==> src/rtl/branch_resolve_ctrl_pkg.sv <==
// Shared constants for the branch resolve sequencer: comparator opcodes and FSM states.
package branch_resolve_ctrl_pkg;

   localparam int CMP_EQUAL   = 1;
   localparam int CMP_UNEQUAL = 2;

   typedef enum logic [1:0] {
      BRC_IDLE  = 2'd0,
      BRC_WAIT  = 2'd1,
      BRC_REDIR = 2'd2
   } brc_state_t;

endpackage

==> src/rtl/br_stat_counter.sv <==
// Free-running statistics counter; increments on inc, wraps modulo 2^CNT_W.
module br_stat_counter #(
   parameter int CNT_W = 32
) (
   input  logic             clk,
   input  logic             reset,
   input  logic             inc,
   output logic [CNT_W-1:0] value
);

   always_ff @(posedge clk or negedge reset) begin
      if (!reset)
         value <= '0;
      else if (inc)
         value <= value + CNT_W'(1);
   end

endmodule

==> src/rtl/branch_resolve_ctrl.sv <==
// D-stage branch sequencer: waits for forwarded operands, drives the comparator op,
// resolves the branch and holds a PC redirect toward IF until it is accepted.
module branch_resolve_ctrl
   import branch_resolve_ctrl_pkg::*;
#(
   parameter int OP_W  = 8,
   parameter int CNT_W = 32
) (
   input  logic             clk,
   input  logic             reset,
   input  logic             br_valid,
   input  logic [OP_W-1:0]  br_type,
   input  logic [31:0]      br_target,
   input  logic             rs_ready,
   input  logic             rt_ready,
   input  logic             flush,
   input  logic             cmp_out,
   output logic [OP_W-1:0]  cmp_op,
   output logic             stall_d,
   output logic             redirect_valid,
   output logic [31:0]      redirect_pc,
   input  logic             redirect_ready,
   output logic             illegal_op,
   output logic [CNT_W-1:0] br_cnt,
   output logic [CNT_W-1:0] taken_cnt
);

   localparam logic [OP_W-1:0] OP_EQ = OP_W'(CMP_EQUAL);
   localparam logic [OP_W-1:0] OP_NE = OP_W'(CMP_UNEQUAL);

   brc_state_t      state, state_nxt;
   logic [OP_W-1:0] lat_type;
   logic [31:0]     lat_target;
   logic            rdy;
   logic [OP_W-1:0] cur_type;
   logic [31:0]     cur_target;
   logic            cur_legal;
   logic            resolve;
   logic            taken;

   // In WAIT the branch has already left the decoder inputs, so use the latched copy.
   always_comb begin
      rdy        = rs_ready & rt_ready;
      cur_type   = (state == BRC_WAIT) ? lat_type : br_type;
      cur_target = (state == BRC_WAIT) ? lat_target : br_target;
      cur_legal  = (cur_type == OP_EQ) || (cur_type == OP_NE);
      resolve    = !flush && rdy &&
                   (((state == BRC_IDLE) && br_valid) || (state == BRC_WAIT));
      taken      = resolve && cmp_out && cur_legal;
   end

   always_ff @(posedge clk or negedge reset) begin
      if (!reset)
         state <= BRC_IDLE;
      else
         state <= state_nxt;
   end

   always_comb begin
      state_nxt = state;
      if (flush)
         state_nxt = BRC_IDLE;
      else begin
         case (state)
            BRC_IDLE: begin
               if (br_valid && !rdy)
                  state_nxt = BRC_WAIT;
               else if (taken)
                  state_nxt = BRC_REDIR;
            end
            BRC_WAIT: begin
               if (rdy)
                  state_nxt = taken ? BRC_REDIR : BRC_IDLE;
            end
            BRC_REDIR: begin
               if (redirect_ready)
                  state_nxt = BRC_IDLE;
            end
            default: state_nxt = BRC_IDLE;
         endcase
      end
   end

   // Outputs are forced to reset values while reset is held, independent of inputs.
   always_comb begin
      stall_d        = 1'b0;
      cmp_op         = OP_EQ;
      redirect_valid = 1'b0;
      if (reset) begin
         redirect_valid = (state == BRC_REDIR);
         if (!flush) begin
            case (state)
               BRC_IDLE:  stall_d = br_valid && !rdy;
               BRC_WAIT:  stall_d = !rdy;
               BRC_REDIR: stall_d = br_valid;
               default:   stall_d = 1'b0;
            endcase
         end
         if ((((state == BRC_IDLE) && br_valid) || (state == BRC_WAIT)) && cur_legal)
            cmp_op = cur_type;
      end
   end

   always_ff @(posedge clk or negedge reset) begin
      if (!reset) begin
         lat_type    <= OP_EQ;
         lat_target  <= '0;
         redirect_pc <= '0;
         illegal_op  <= 1'b0;
      end else begin
         if ((state == BRC_IDLE) && br_valid && !rdy && !flush) begin
            lat_type   <= br_type;
            lat_target <= br_target;
         end
         if (taken)
            redirect_pc <= cur_target;
         illegal_op <= resolve && !cur_legal;
      end
   end

   br_stat_counter #(.CNT_W(CNT_W)) u_br_cnt (
      .clk   (clk),
      .reset (reset),
      .inc   (resolve),
      .value (br_cnt)
   );

   br_stat_counter #(.CNT_W(CNT_W)) u_taken_cnt (
      .clk   (clk),
      .reset (reset),
      .inc   (taken),
      .value (taken_cnt)
   );

endmodule

==> config.mk <==
export PLATFORM = ihp-sg13g2
export DESIGN_NAME = branch_resolve_ctrl
export DESIGN_NICKNAME = d
export VERILOG_FILES = /design/src/rtl/branch_resolve_ctrl_pkg.sv /design/src/rtl/br_stat_counter.sv /design/src/rtl/branch_resolve_ctrl.sv
export SDC_FILE = /design/constraint.sdc
export NUM_CORES = 1
export LEC_CHECK = 0
export ABC_AREA = 1
export BUFFER_PORTS_ARGS = -buffer_cell sg13g2_buf_2
export CAP_MARGIN = 20
export CORE_MARGIN = 20
export CORE_UTILIZATION = 49
export DETAILED_ROUTE_END_ITERATION = 12
export PLACE_DENSITY = 0.79
export SLEW_MARGIN = 5
export SYNTH_ARGS = -nofsm -noshare
export SYNTH_HDL_FRONTEND = slang
export SYNTH_HIERARCHICAL = 1
export SYNTH_SLANG_ARGS = --single-unit
==> constraint.sdc <==
create_clock -name clk -period 1.9 [get_ports clk]
set_input_delay 0.285 -clock clk [delete_from_list [all_inputs] [get_ports clk]]
set_output_delay 0.285 -clock clk [all_outputs]
set_load 0.05 [all_outputs]
# Yosys cells after proc, flatten, opt, wreduce, memory -nomap -nowiden
# Cells that the tools add are included.
# Widths: inputs -> output; s select.
classes:
  add_sub_neg: 2
  mux: 15
  bitwise_logic: 1
  reduce_logical: 17
  n_eq_ne: 7
op_table:
  columns: ["cell", "n"]
  rows:
  - ["$add 32x1->32 const B", 2]
  - ["$mux 32", 1]
  - ["$mux 8", 3]
  - ["$mux 2", 6]
  - ["$logic_and 1x1->1", 10]
  - ["$eq 8x1->1 const B", 1]
  - ["$eq 8x2->1 const B", 1]
  - ["$ne 3x3->1 const B", 2]
  - ["$pmux 2 s3", 1]
  - ["$ne 4x3->1 const B", 1]
  - ["$logic_not 1->1", 3]
  - ["$mux 1", 3]
  - ["$pmux 1 s3", 1]
  - ["$reduce_and 3->1", 1]
  - ["$eq 2x1->1 const B", 1]
  - ["$eq 2x2->1 const B", 1]
  - ["$logic_not 2->1", 1]
  - ["$logic_or 1x1->1", 2]
  - ["$and 1x1->1", 1]
word_totals:
  regBits: 139
  output_inout_bits: 107
  elab_cells: 49

# Logic depth before layout (Yosys ltp)
# Gate-level depths: netlist of the first run.
logic_depth:
  depth_word: 10
  ltp_mapped: 22
  ltp_nobuf: 18

# Modules after synthesis
# The synthesis of the first run kept the hierarchy.
modules_own_cells:
  columns: ["mod", "instances", "area_per_inst_um2", "seq_area_each_um2", "cells_each"]
  rows:
  - ["branch_resolve_ctrl", 1, 6482.9, 3674.2, 422]
  - ["br_stat_counter", 2, 2523.8, 1567.6, 130]

# Worst setup path before layout of the first run
# No wires, ideal clock.
synth_path:
  path_kind: "register to register"
  startpoint: "register state[0]"
  endpoint: "register u_taken_cnt.value[23]"
  required_ns: 1.779
  setup_time_ns: 0.121
  path_stages_with_launch: 22
  path_buffers: 5
  slack_ns: -0.101
  arrival_time_ns: 1.881
  cell_sequence: "dfrbpq_1 buf_8 inv_4 nor2_2 buf_8 nor2_2 nand2_1 nand2_2 nand3_1 buf_4 buf_16 buf_8 inv_1 nand2_2 inv_2 nand2_2 nor3_2 nand4_1 nor3_2 nand3_1 nand2_1 nand2_1"
synth_between:
  elab_chain_cells: 6
synth_lines:
  columns: ["item", "line", "rtl"]
  rows:
  - ["start, declared", "branch_resolve_ctrl.sv:31", "brc_state_t state, state_nxt;"]
  - ["start signal, assigned", "branch_resolve_ctrl.sv:56", "state <= state_nxt;"]
  - ["branches (longest 5 deep; another with $mux 8)", null, null]
  - ["$logic_and 1x1->1 *", "branch_resolve_ctrl.sv:49", "taken = resolve && cmp_out && cur_legal;"]
  - ["named net taken", "branch_resolve_ctrl.sv:39", "logic taken;"]
  - ["end signal, assigned", "br_stat_counter.sv:15", "value <= value + CNT_W'(1);"]
  - ["end, declared", "br_stat_counter.sv:8", "output logic [CNT_W-1:0] value"]
# Mark *: on every way through the listed nets, which the timed path passes.
# A chain may end at the register's enable or synchronous reset.

# Final worst setup path of the first run
layout_path:
  startpoint: "register state[0]"
  endpoint: "register u_taken_cnt.value[18]"
# The elaborated chain is that of the path after synthesis.

==> results of run 1 <==
-- kinds of logic after synthesis --
group | after synthesis | share of synthesized area, %
compound gates | 126 | 10.0
xor+xnor | 44 | 5.54
simple gates | 266 | 18.7
flops | 139 | 59.1
other cells | 1 | 0.0629
buf+inv | 106 | 6.66
-- registers in the layout, indices dropped and copies added, names as in the netlist --
name               count
lat_target            32
illegal_op             1
redirect_pc           32
u_taken_cnt/value     32
state                  2
u_br_cnt/value        32
lat_type               8
-- layer usage --
layer / routed length [um] / vias up / GRT usage, %
Metal5: 0 / - / 0
Metal4: 322 / 0 / 0
Metal3: 9680 / 63 / 13.1
Metal2: 12200 / 2262 / 20.0
Metal1: - / 2798 / -
-- stage by stage --
stage	hold slack [ns]	area (um2)	setup WS, ns	util [%]	TNS, ns
6_report	0.0785	14800	0.113	65.4	0
5_1_grt	0.0689	14800	-0.0155	65.4	-0.0155
4_1_cts	0.0558	14700	0.0197	65.2	0
3_5_place_dp	0.275	13200	-0.0198	58.3	-0.0337
3_3_place_gp	0.273	13200	0.0531	58.3	0
2_1_floorplan	0.268	11600	-0.0751	-	-0.196
-- path summary, 6_finish.rpt --
kind	from	end	slack [ns]	depth (start not counted)
max	state[0]	u_taken_cnt/value[18]	0.11	20
min	flush	state[1]	0.08	2
max reg2reg	state[0]	u_taken_cnt/value[18]	0.11	20
min reg2reg	u_taken_cnt/value[31]	u_taken_cnt/value[31]	0.27	1
max in group asynchronous	reset	redirect_pc[21]	1.03	5
min in group asynchronous	reset	u_br_cnt/value[8]	0.16	1
-- Yosys cell counts --
library cell     count  share of area (%)
sg13g2_nor2b_1      18                1.4
sg13g2_or2_1         2               0.16
sg13g2_inv_4         1              0.094
sg13g2_inv_2         3               0.19
sg13g2_buf_4         2               0.25
sg13g2_a21oi_1      37                2.9
sg13g2_buf_1        21                1.3
sg13g2_nand2_2      10               0.94
sg13g2_nor2_2        6               0.57
sg13g2_nand3_1      14                1.1
sg13g2_buf_16        1               0.39
sg13g2_nand2b_1      3               0.24
sg13g2_buf_8         4               0.82
sg13g2_nand3b_1      1               0.11
sg13g2_nand4_1       9               0.85
sg13g2_xor2_1       20                2.5
sg13g2_tielo         1              0.063
sg13g2_nor3_1       12               0.94
sg13g2_inv_1        71                3.4
sg13g2_buf_2         3               0.24
sg13g2_xnor2_1      24                3.0
sg13g2_a21oi_2       1               0.13
sg13g2_o21ai_1      87                6.8
sg13g2_nand2_1     139                8.7
sg13g2_nor2_1       47                3.0
sg13g2_nor3_2        4               0.57
sg13g2_and2_1        1              0.079
sg13g2_dfrbpq_1    139                 59
sg13g2_a221oi_1      1               0.13
-- report_power, final --
part           internal [mW]  switching (mW)
registers               4.66           0.180
logic                  0.414           0.834
clock network           2.51            1.04
-- cell type report --
type	instances	area [um2]
fillers	1087	7800
flip-flops and latches	139	6810
multi-input cells	436	3960
repair buffers	228	1950
clock buffers	49	1500
inverters	75	435
clock inverters	11	59.9
tie cells	6	43.5
-- placed cells by master (no fill, tap or decap), drive strengths merged --
| cell type | Yosys | layout |
|---|---|---|
| o21ai | 87 | 87 |
| xnor2 | 24 | 24 |
| nand2b | 3 | 3 |
| nand4 | 9 | 9 |
| a221oi | 1 | 1 |
| inv | 75 | 86 |
| nand2 | 149 | 149 |
| nor3 | 16 | 16 |
| a21oi | 38 | 38 |
| nor2 | 53 | 53 |
| tielo | 1 | 6 |
| xor2 | 20 | 20 |
| nand3 | 14 | 14 |
| nand3b | 1 | 1 |
| and2 | 1 | 1 |
| buf | 31 | 277 |
| dfrbpq | 139 | 139 |
| or2 | 2 | 2 |
| nor2b | 18 | 18 |
-- worst max-delay path, cell delays in order (launching register included) --
cell	delay, ns
sg13g2_dfrbpq_2	0.22
sg13g2_inv_4	0.04
sg13g2_nor2_2	0.09
sg13g2_nand2b_1	0.08
sg13g2_nand2_1	0.05
sg13g2_nand2_1	0.05
sg13g2_nand2_1	0.05
sg13g2_nand3_1	0.12
sg13g2_buf_8	0.12
sg13g2_inv_8	0.02
sg13g2_nand2_2	0.06
sg13g2_inv_2	0.04
sg13g2_nand2_2	0.06
sg13g2_nor3_2	0.09
sg13g2_nand4_1	0.16
sg13g2_buf_2	0.13
sg13g2_inv_1	0.06
sg13g2_nand2_2	0.06
sg13g2_nor2_2	0.07
sg13g2_a21oi_1	0.07
sg13g2_nor2_1	0.06
-- repair_timing --
action / in CTS / in global routing
setup buffers: 0 / 4
pin swaps: 1 / 3
setup endpoints to repair: 1 / 12
gates resized for setup: 0 / 5
==> impl_metrics.csv, run 1 <==
group,metric,value,unit
finish,flow.area_growth_from_synthesis,28.1,%
floorplan,floorplan.die.height,193,um
synth,postSynthCellCount,682,
synth,synth-seq-area-share,59.1,%
clocking,clockBufferDepth,3,
clocking,clock_sinks,139,
floorplan,core.rowCount,39,
sta,hold_viol_final,0,
routing,routed_wl,22200,um
finish,layout.nets,983,
routing,post-route-drc-count,0,
synth,synth-seq-cells,139,
global_route,grt_pass1_vias,5288,
placement,detailedPlacementHpwl,17200,um
routing,detailroute.via_count,5123,
finish,antennaDiodeCount,0,
floorplan,coreArea,22600,um2
power_and_ir_drop,power_per_cell_area,652,nW/um2
global_route,grt_remaining_overflow,0,
synth,netlist_area,11500,um2
synth,synthDistinctLibCells,29,
global_route,maximum_number_of_pins_on_one_net_before_global_route_repair,17,
worst_hold_path,hp-class,"primary input to flip-flop",
sta,fin_skew,0.0152,ns
run_status,violations_in_the_final_reports,"fanout limit",
floorplan,floorplan.io_pins,155,
clocking,cts-htree-levels,5,
setup_path,startpoint_type,"flip-flop",
floorplan,tap_cells,0,
routing,wl_per_cell,23.5,um
setup_path,setup.worst_path.end_class,"flip-flop",
run_status,run_status,"finished, violations left",
setup_path,timing_worst_setup_path_type,"flip-flop to flip-flop",
setup_path,timing.critical_path.arrival,2.04,ns
setup_path,critical_path.max_fanout,5,
power_and_ir_drop,vdd_drop_max,7.89,mV
synth,yosys_warnings,5,
sta,finalMaxSlewViolations,0,
routing,detail_route.iter0.violations,224,
routing,antenna_left,0,
job,max-cap-violations,0,
finish,finalNonFillerCells,944,
sta,final_period_utilization,94.1,%
sta,maxSlewHeadroom,90.3,%
routing,drt-pass1-iter-count,4,
setup_path,critPathRequiredTime,2.15,ns
clocking,cts.reportedPaths.clkPinSlew,0.02,ns
routing,routed_via_density,5.43,
synth,avgSynthCellArea,16.9,um2
sta,finalWorstPathRequiredPeriod,1.79,ns
placement,placedCellCount,880,
floorplan,die-width,193,um
floorplan,initial_utilization,51.1,%
placement,placement.io_buffers,148,
clocking,cts_inserted_buffers,49,
clocking,clock_insertion_delay_at_the_later_pin_of_the_skew_report,0.37,ns
sta,final-setup-viol-count,0,
sta,worst_max_slew_pin_slew,0.243,ns
finish,post_route_cells_drive_above_1_share,25.0,%
placement,routabilityCongestion,0.536,
clocking,ctsHoldBuffers,0,
sta,fmax,560,MHz
sta,fanout_violations,1,
floorplan,die_area,37400,um2
global_route,grtUsageTotal,8.08,%
global_route,grt_pass1_wl,34700,um
clocking,clock_tree_from_tritoncts,"done",
power_and_ir_drop,power.total,9.64,mW
clocking,clockRootBuffer,"sg13g2_buf_8",
power_and_ir_drop,power_leakage,598,nW
global_route,antenna_found_initial,0,
Power figures use the tool's default switching activity.
==> inputs of run 2 (changes only) <==
Settings changed: REMOVE_ABC_BUFFERS set to 1.
==> impl_metrics.csv, run 2 (same netlist as run 1, synthesis figures left out) <==
group,metric,value,unit
floorplan,die-width,193,um
setup_path,setup.worst_path.end_class,"flip-flop",
power_and_ir_drop,power.sequential.fraction,50.0,%
sta,fmax,534,MHz
clocking,clock_sinks,139,
finish,flow.area_growth_from_synthesis,29.2,%
worst_hold_path,worst_hold_path.num_cells,2,
setup_path,rr_endpoint,"u_taken_cnt/value[18]",
worst_hold_path,min_delay_worst_endpoint,"state[1]",
worst_hold_path,hp-class,"primary input to flip-flop",
routing,detail_route.iter0.violations,280,
routing,routed_via_density,5.55,
finish,antennaDiodeCount,0,
global_route,antenna_found_initial,0,
finish,finish.instance_area,14900,um2
floorplan,core.rowCount,39,
power_and_ir_drop,power.internal,7.60,mW
sta,maxSlewHeadroom,87.3,%
global_route,grt_pass1_vias,5317,
routing,detailroute.via_count,5318,
clocking,cts-htree-levels,5,
sta,finalWorstPathRequiredPeriod,1.87,ns
power_and_ir_drop,sw_share,21.5,%
floorplan,coreArea,22600,um2
finish,most_frequent_standard_cell_in_the_layout_excluding_fill_and_tap_cells,"sg13g2_buf_2",
power_and_ir_drop,switchingPower,2.08,mW
run_status,violations_in_the_final_reports,"fanout limit",
clocking,clock_insertion_delay_at_the_later_pin_of_the_skew_report,0.37,ns
placement,routabilityCongestion,0.564,
placement,place_ws,-0.0293,ns
floorplan,tap_cells,0,
placement,placement.io_buffers,148,
setup_path,timing.critical_path.arrival,2.12,ns
sta,final_layout_worst_hold_slack,0.0551,ns
finish,post_route_cells_drive_above_1_share,25.9,%
setup_path,regToRegStartpoint,"state[1]",
sta,final_period_utilization,98.6,%
clocking,cts_inserted_buffers,49,
sta,fin_skew,0.00880,ns
sta,final-setup-viol-count,0,
global_route,maximum_number_of_pins_on_one_net_before_global_route_repair,17,
finish,layout.nets,998,
sta,worst_max_slew_pin_slew,0.319,ns
clocking,clock_tree_from_tritoncts,"done",
sta,grt_setup_unrepaired,"true",
setup_path,startpoint_type,"flip-flop",
floorplan,initial_utilization,51.1,%
worst_hold_path,min-delay-start,"flush",
finish,layout.core_utilization,66.0,%
floorplan,die_area,37400,um2
power_and_ir_drop,power.combinational.fraction,13.3,%
placement,dpl-instance-area,13100,um2
setup_path,timing_worst_setup_path_type,"flip-flop to flip-flop",
setup_path,critPathRequiredTime,2.15,ns
power_and_ir_drop,vdd_drop_max,9.83,mV
sta,hold_viol_final,0,
routing,drt-pass1-iter-count,4,
sta,layout_setup_ws,0.0258,ns
sta,fanout_violations,1,
sta,finalMaxSlewViolations,0,
global_route,grt_pass1_wl,35800,um
routing,wl_per_cell,24.9,um
clocking,cts.reportedPaths.clkPinSlew,0.02,ns
placement,detailedPlacementHpwl,18300,um
floorplan,floorplan.die.height,193,um
floorplan,floorplan.io_pins,155,
setup_path,setup.reg_to_reg.worst_slack,0.03,ns
setup_path,critical_path.max_fanout,6,
routing,routed_wl,23900,um
global_route,grt_remaining_overflow,0,
global_route,grtUsageTotal,8.45,%
clocking,clockRootBuffer,"sg13g2_buf_8",
routing,antenna_left,0,
run_status,run_status,"finished, violations left",
power_and_ir_drop,power_per_cell_area,650,nW/um2
power_and_ir_drop,power.total,9.68,mW
clocking,ctsHoldBuffers,0,
power_and_ir_drop,clock_power_share,36.7,%
finish,top_library_cells_by_usage_in_the_layout_fill_and_taps_aside,"sg13g2_buf_2 (160), sg13g2_dfrbpq_1 (137), sg13g2_nand2_1 (133)",
clocking,clockBufferDepth,3,
job,max-cap-violations,0,
routing,post-route-drc-count,0,
power_and_ir_drop,power_leakage,585,nW
setup_path,r2r_cells,20,
## run 2: cell count changes in the layout (fill, tap and decap cells not counted), sizes merged
cell,previous run,this run
buf,277,292
## run 2: worst max path at each step
stage | start | end | slack [ns] | cells after the start
6_report | state[1] | u_taken_cnt/value[18] | 0.03 | 20
5_1_grt | state[0] | u_taken_cnt/value[18] | -0.13 | 19
4_1_cts | state[1] | u_taken_cnt/value[17] | 0.03 | 19
3_5_place_dp | state[0] | u_taken_cnt/value[17] | -0.03 | 16
3_3_place_gp | br_type[7] | u_taken_cnt/value[18] | 0.01 | 19
2_1_floorplan | state[0] | u_taken_cnt/value[23] | -1.79 | 17
## run 2: through the flow
stage          setup TNS [ns]  instances
2_1_floorplan          -93.10        656
3_3_place_gp                0        881
3_5_place_dp          -0.0564        881
4_1_cts                     0        948
5_1_grt                -0.590        959
6_report                    0        959
## run 2: cell type report
cell class	count	area (um2)
clock buffer	49	1500
sequential	139	6810
timing repair buffer	243	2070
multi-input combinational	436	3980
fill	1112	7670
inverter	75	430
clock inverter	11	59.9
tie	6	43.5
## run 2: routing by layer
layer,wire length (um),vias to the layer above,global-route usage [%]
Metal4,485,2,0
Metal2,12500,2389,20.4
Metal5,17,-,0
Metal1,-,2824,-
Metal3,10900,103,14.0
## run 2: critical path, cell delays in order (launching register included)
cell             delay [ns]
sg13g2_dfrbpq_2        0.21
sg13g2_inv_4           0.04
sg13g2_nand2_2         0.07
sg13g2_buf_2           0.10
sg13g2_nand2_2         0.04
sg13g2_nand2_1         0.05
sg13g2_nand2_2         0.06
sg13g2_nand2_2         0.04
sg13g2_nand3_1         0.16
sg13g2_inv_2           0.06
sg13g2_nand2_2         0.07
sg13g2_inv_4           0.04
sg13g2_nand2_2         0.07
sg13g2_nor3_2          0.11
sg13g2_nand4_1         0.15
sg13g2_buf_2           0.14
sg13g2_inv_2           0.04
sg13g2_nand2_2         0.06
sg13g2_nor2_2          0.09
sg13g2_a21oi_1         0.09
sg13g2_nor2_1          0.05
## run 2: power by group through the flow
stage | combinational [mW] | sequential [mW] | clock (mW)
2_1_floorplan | 0.605 | 5.04 | 0
3_3_place_gp | 1.22 | 4.85 | 0
3_5_place_dp | 1.24 | 4.86 | 0
4_1_cts | 1.26 | 4.84 | 3.58
5_1_grt | 1.43 | 4.88 | 3.73
6_report | 1.28 | 4.84 | 3.55
## run 2: repair_timing
item,CTS,global route
hold endpoints to repair,0,0
setup endpoints to repair,6,19
setup buffers,7,11
resized for setup,3,13
pin swaps,3,9
==> inputs of run 3 (changes only) <==
Settings changed: BUFFER_PORTS_ARGS -buffer_cell sg13g2_buf_2 to -buffer_cell sg13g2_buf_1, CAP_MARGIN 20 to 10, SYNTH_HIERARCHICAL 1 to unset.
==> impl_metrics.csv, run 3 <==
group,metric,value,unit
run_status,run_status,"finished, violations left",
run_status,violations_in_the_final_reports,"fanout limit, setup timing",
placement,place_ws,-0.115,ns
finish,flow.area_growth_from_synthesis,33.4,%
routing,drt-pass1-iter-count,5,
floorplan,die_area,37000,um2
setup_path,critical_path.max_fanout,6,
finish,layout.nets,1052,
clocking,cts.reportedPaths.clkPinSlew,0.02,ns
power_and_ir_drop,switchingPower,1.56,mW
setup_path,critPathBufInv,4,
synth,synth_most_common_cell,"sg13g2_dfrbpq_1",
setup_path,cpMostUsedCell,"sg13g2_nand2_2",
global_route,maximum_number_of_pins_on_one_net_before_global_route_repair,17,
setup_path,setup.reg_to_reg.worst_slack,-0.14,ns
sta,fanout_violations,1,
routing,detail_route.wirelength.metal2,13000,um
synth,post_synth_main_area_contributors,"sg13g2_dfrbpq_1 (60%), sg13g2_nand2_1 (8.1%), sg13g2_o21ai_1 (7.1%)",
finish,top_library_cells_by_usage_in_the_layout_fill_and_taps_aside,"sg13g2_buf_1 (282), sg13g2_dfrbpq_1 (136), sg13g2_nand2_1 (112)",
power_and_ir_drop,power_leakage,565,nW
routing,detailroute.via_count,5507,
power_and_ir_drop,power_per_cell_area,560,nW/um2
synth,synth_top_area_share,59.9,%
synth,netlist_area,11400,um2
clocking,ctsHoldBuffers,0,
clocking,cts_inserted_buffers,49,
sta,fmax,491,MHz
finish,post_route_cells_drive_above_1_share,12.0,%
setup_path,critPathRequiredTime,2.16,ns
clocking,clock_tree_from_tritoncts,"done",
setup_path,cpMaxStageDelayCell,"sg13g2_dfrbpq_2",
sta,maxSlewHeadroom,86.3,%
floorplan,core.rowCount,39,
floorplan,initial_utilization,50.8,%
synth,synth_top_cell_by_area,"sg13g2_dfrbpq_1",
synth,yosys_warnings,1,
global_route,grtUsageTotal,8.60,%
placement,placement.io_buffers,148,
sta,timing.setup.tns,-0.625,ns
clocking,clock_sinks,139,
synth,postSynthCellCount,675,
sta,final_period_utilization,107,%
worst_hold_path,hp-class,"primary input to flip-flop",
routing,metal3_wirelength,10200,um
clocking,clockRootBuffer,"sg13g2_buf_8",
routing,antenna_left,0,
power_and_ir_drop,power.total,8.49,mW
synth,yosys_most_used_dff,"sg13g2_dfrbpq_1",
setup_path,timing_worst_setup_path_type,"flip-flop to flip-flop",
power_and_ir_drop,power.internal,6.93,mW
sta,finalWorstPathRequiredPeriod,2.04,ns
floorplan,floorplan.io_pins,155,
clocking,clock_insertion_delay_at_the_later_pin_of_the_skew_report,0.38,ns
routing,routed_via_density,5.44,
routing,detail_route.iter0.violations,292,
power_and_ir_drop,sw_share,18.4,%
placement,detailedPlacementHpwl,16900,um
routing,routed_wl,24200,um
sta,finalMaxSlewViolations,0,
sta,final-setup-viol-count,6,
floorplan,tap_cells,0,
synth,synth-seq-cells,139,
sta,grt_setup_unrepaired,"true",
global_route,grt_pass1_wl,36500,um
synth,synth_commonest_cells,"sg13g2_dfrbpq_1 (139), sg13g2_nand2_1 (127), sg13g2_o21ai_1 (89)",
global_route,antenna_found_initial,0,
sta,hold_viol_final,0,
synth,synth-seq-area-share,59.9,%
floorplan,die-width,192,um
global_route,grt_remaining_overflow,0,
setup_path,timing.critical_path.cells,"inv_4 -> nand2_2 -> buf_2 -> nand2_2 -> nand2_2 -> nand2_2 -> nand2_2 -> nand3_1 -> nor3_2 -> nand4_1 -> buf_2 -> nor3_2 -> nand4_1 -> buf_2 -> nor3_2 -> nand4_1 -> nand2_1 -> nand2_1",
clocking,cts-htree-levels,5,
sta,fin_skew,0.0229,ns
setup_path,setup.worst_path.end_class,"flip-flop",
power_and_ir_drop,vdd_drop_max,8.81,mV
setup_path,startpoint_type,"flip-flop",
routing,post-route-drc-count,0,
setup_path,timing.critical_path.arrival,2.30,ns
sta,layout_setup_ws,-0.136,ns
global_route,grt_pass1_vias,5516,
power_and_ir_drop,power.combinational.fraction,7.2,%
clocking,clockBufferDepth,3,
finish,most_frequent_standard_cell_in_the_layout_excluding_fill_and_tap_cells,"sg13g2_buf_1",
power_and_ir_drop,power.sequential.fraction,50.7,%
setup_path,critical-path-max-stage-delay,0.21,ns
synth,avgSynthCellArea,16.8,um2
finish,layout.core_utilization,67.8,%
placement,dpl-instance-area,13000,um2
floorplan,coreArea,22400,um2
sta,worst_max_slew_pin_slew,0.343,ns
power_and_ir_drop,clock_power_share,42.0,%
finish,finish.instance_area,15200,um2
setup_path,crit_path_max_delay_family,"simple AND/OR/NAND/NOR gates",
job,max-cap-violations,0,
finish,fillerInstances,1017,
synth,synthDistinctLibCells,27,
finish,antennaDiodeCount,0,
routing,wl_per_cell,23.8,um
routing,routed-wl-metal4,951,um
floorplan,floorplan.die.height,192,um
placement,routabilityCongestion,0.539,
run 3: cell count changes after synthesis, sizes merged, moves of 4 or more:
| cell | previous run | this run |
|---|---|---|
| and3 | 0 | 4 |
| inv | 75 | 86 |
| nand2 | 149 | 130 |
| nor2b | 18 | 9 |
| xnor2 | 24 | 28 |
| xor2 | 20 | 15 |
run 3: stage by stage:
stage	instances	hold slack, ns
final	1013	0.103
after CTS	993	0.0811
after floorplan	647	0.268
after global routing	1013	0.0627
after global placement	899	0.272
after detailed placement	899	0.281
run 3: metal layers:
layer   share of wire (%)  track usage, %
Metal5                  0               0
Metal4                3.9           0.268
Metal3                 42            13.5
Metal2                 54            21.5
run 3: area by class of cell:
type	instances	area [um2]	area share (%)
clock buffer	49	1500	9.92
tie	6	43.5	0.287
sequential	139	6810	45.0
clock inverter	11	59.9	0.395
multi-input combinational	416	3910	25.8
inverter	86	479	3.16
timing repair buffer	306	2340	15.5
run 3: worst paths after layout:
kind	depth (start not counted)	start	end
max reg2reg	18	state[1]	u_taken_cnt.value[30]
max	18	state[1]	u_taken_cnt.value[30]
max in group asynchronous	5	reset	redirect_pc[20]
min	3	br_target[2]	lat_target[2]
min reg2reg	1	u_br_cnt.value[30]	u_br_cnt.value[30]
min in group asynchronous	3	reset	u_taken_cnt.value[21]
run 3: what timing repair did:
item,4_1_cts,5_1_grt
endpoints found under the setup margin,6,30
pin swaps,10,21
resized for setup,7,42
setup buffers,34,31
run 3: power groups by stage:
stage,combinational (mW),sequential (mW),clock (mW)
floorplan,0.243,4.44,0
global placement,0.553,4.33,0
detailed placement,0.565,4.33,0
CTS,0.591,4.31,3.60
global route,0.686,4.32,3.77
finish,0.614,4.31,3.57
run 3: tightest hold or removal path: stages:
cell and delay, ns:
sg13g2_buf_1 0.05, sg13g2_inv_1 0.04, sg13g2_o21ai_1 0.06
run 3: kinds of logic after synthesis:
kind of cell	synth area share [%]
buf+inv	6.53
simple gates	17.8
flops	59.9
xor+xnor	5.49
other cells	0.0639
compound gates	10.2
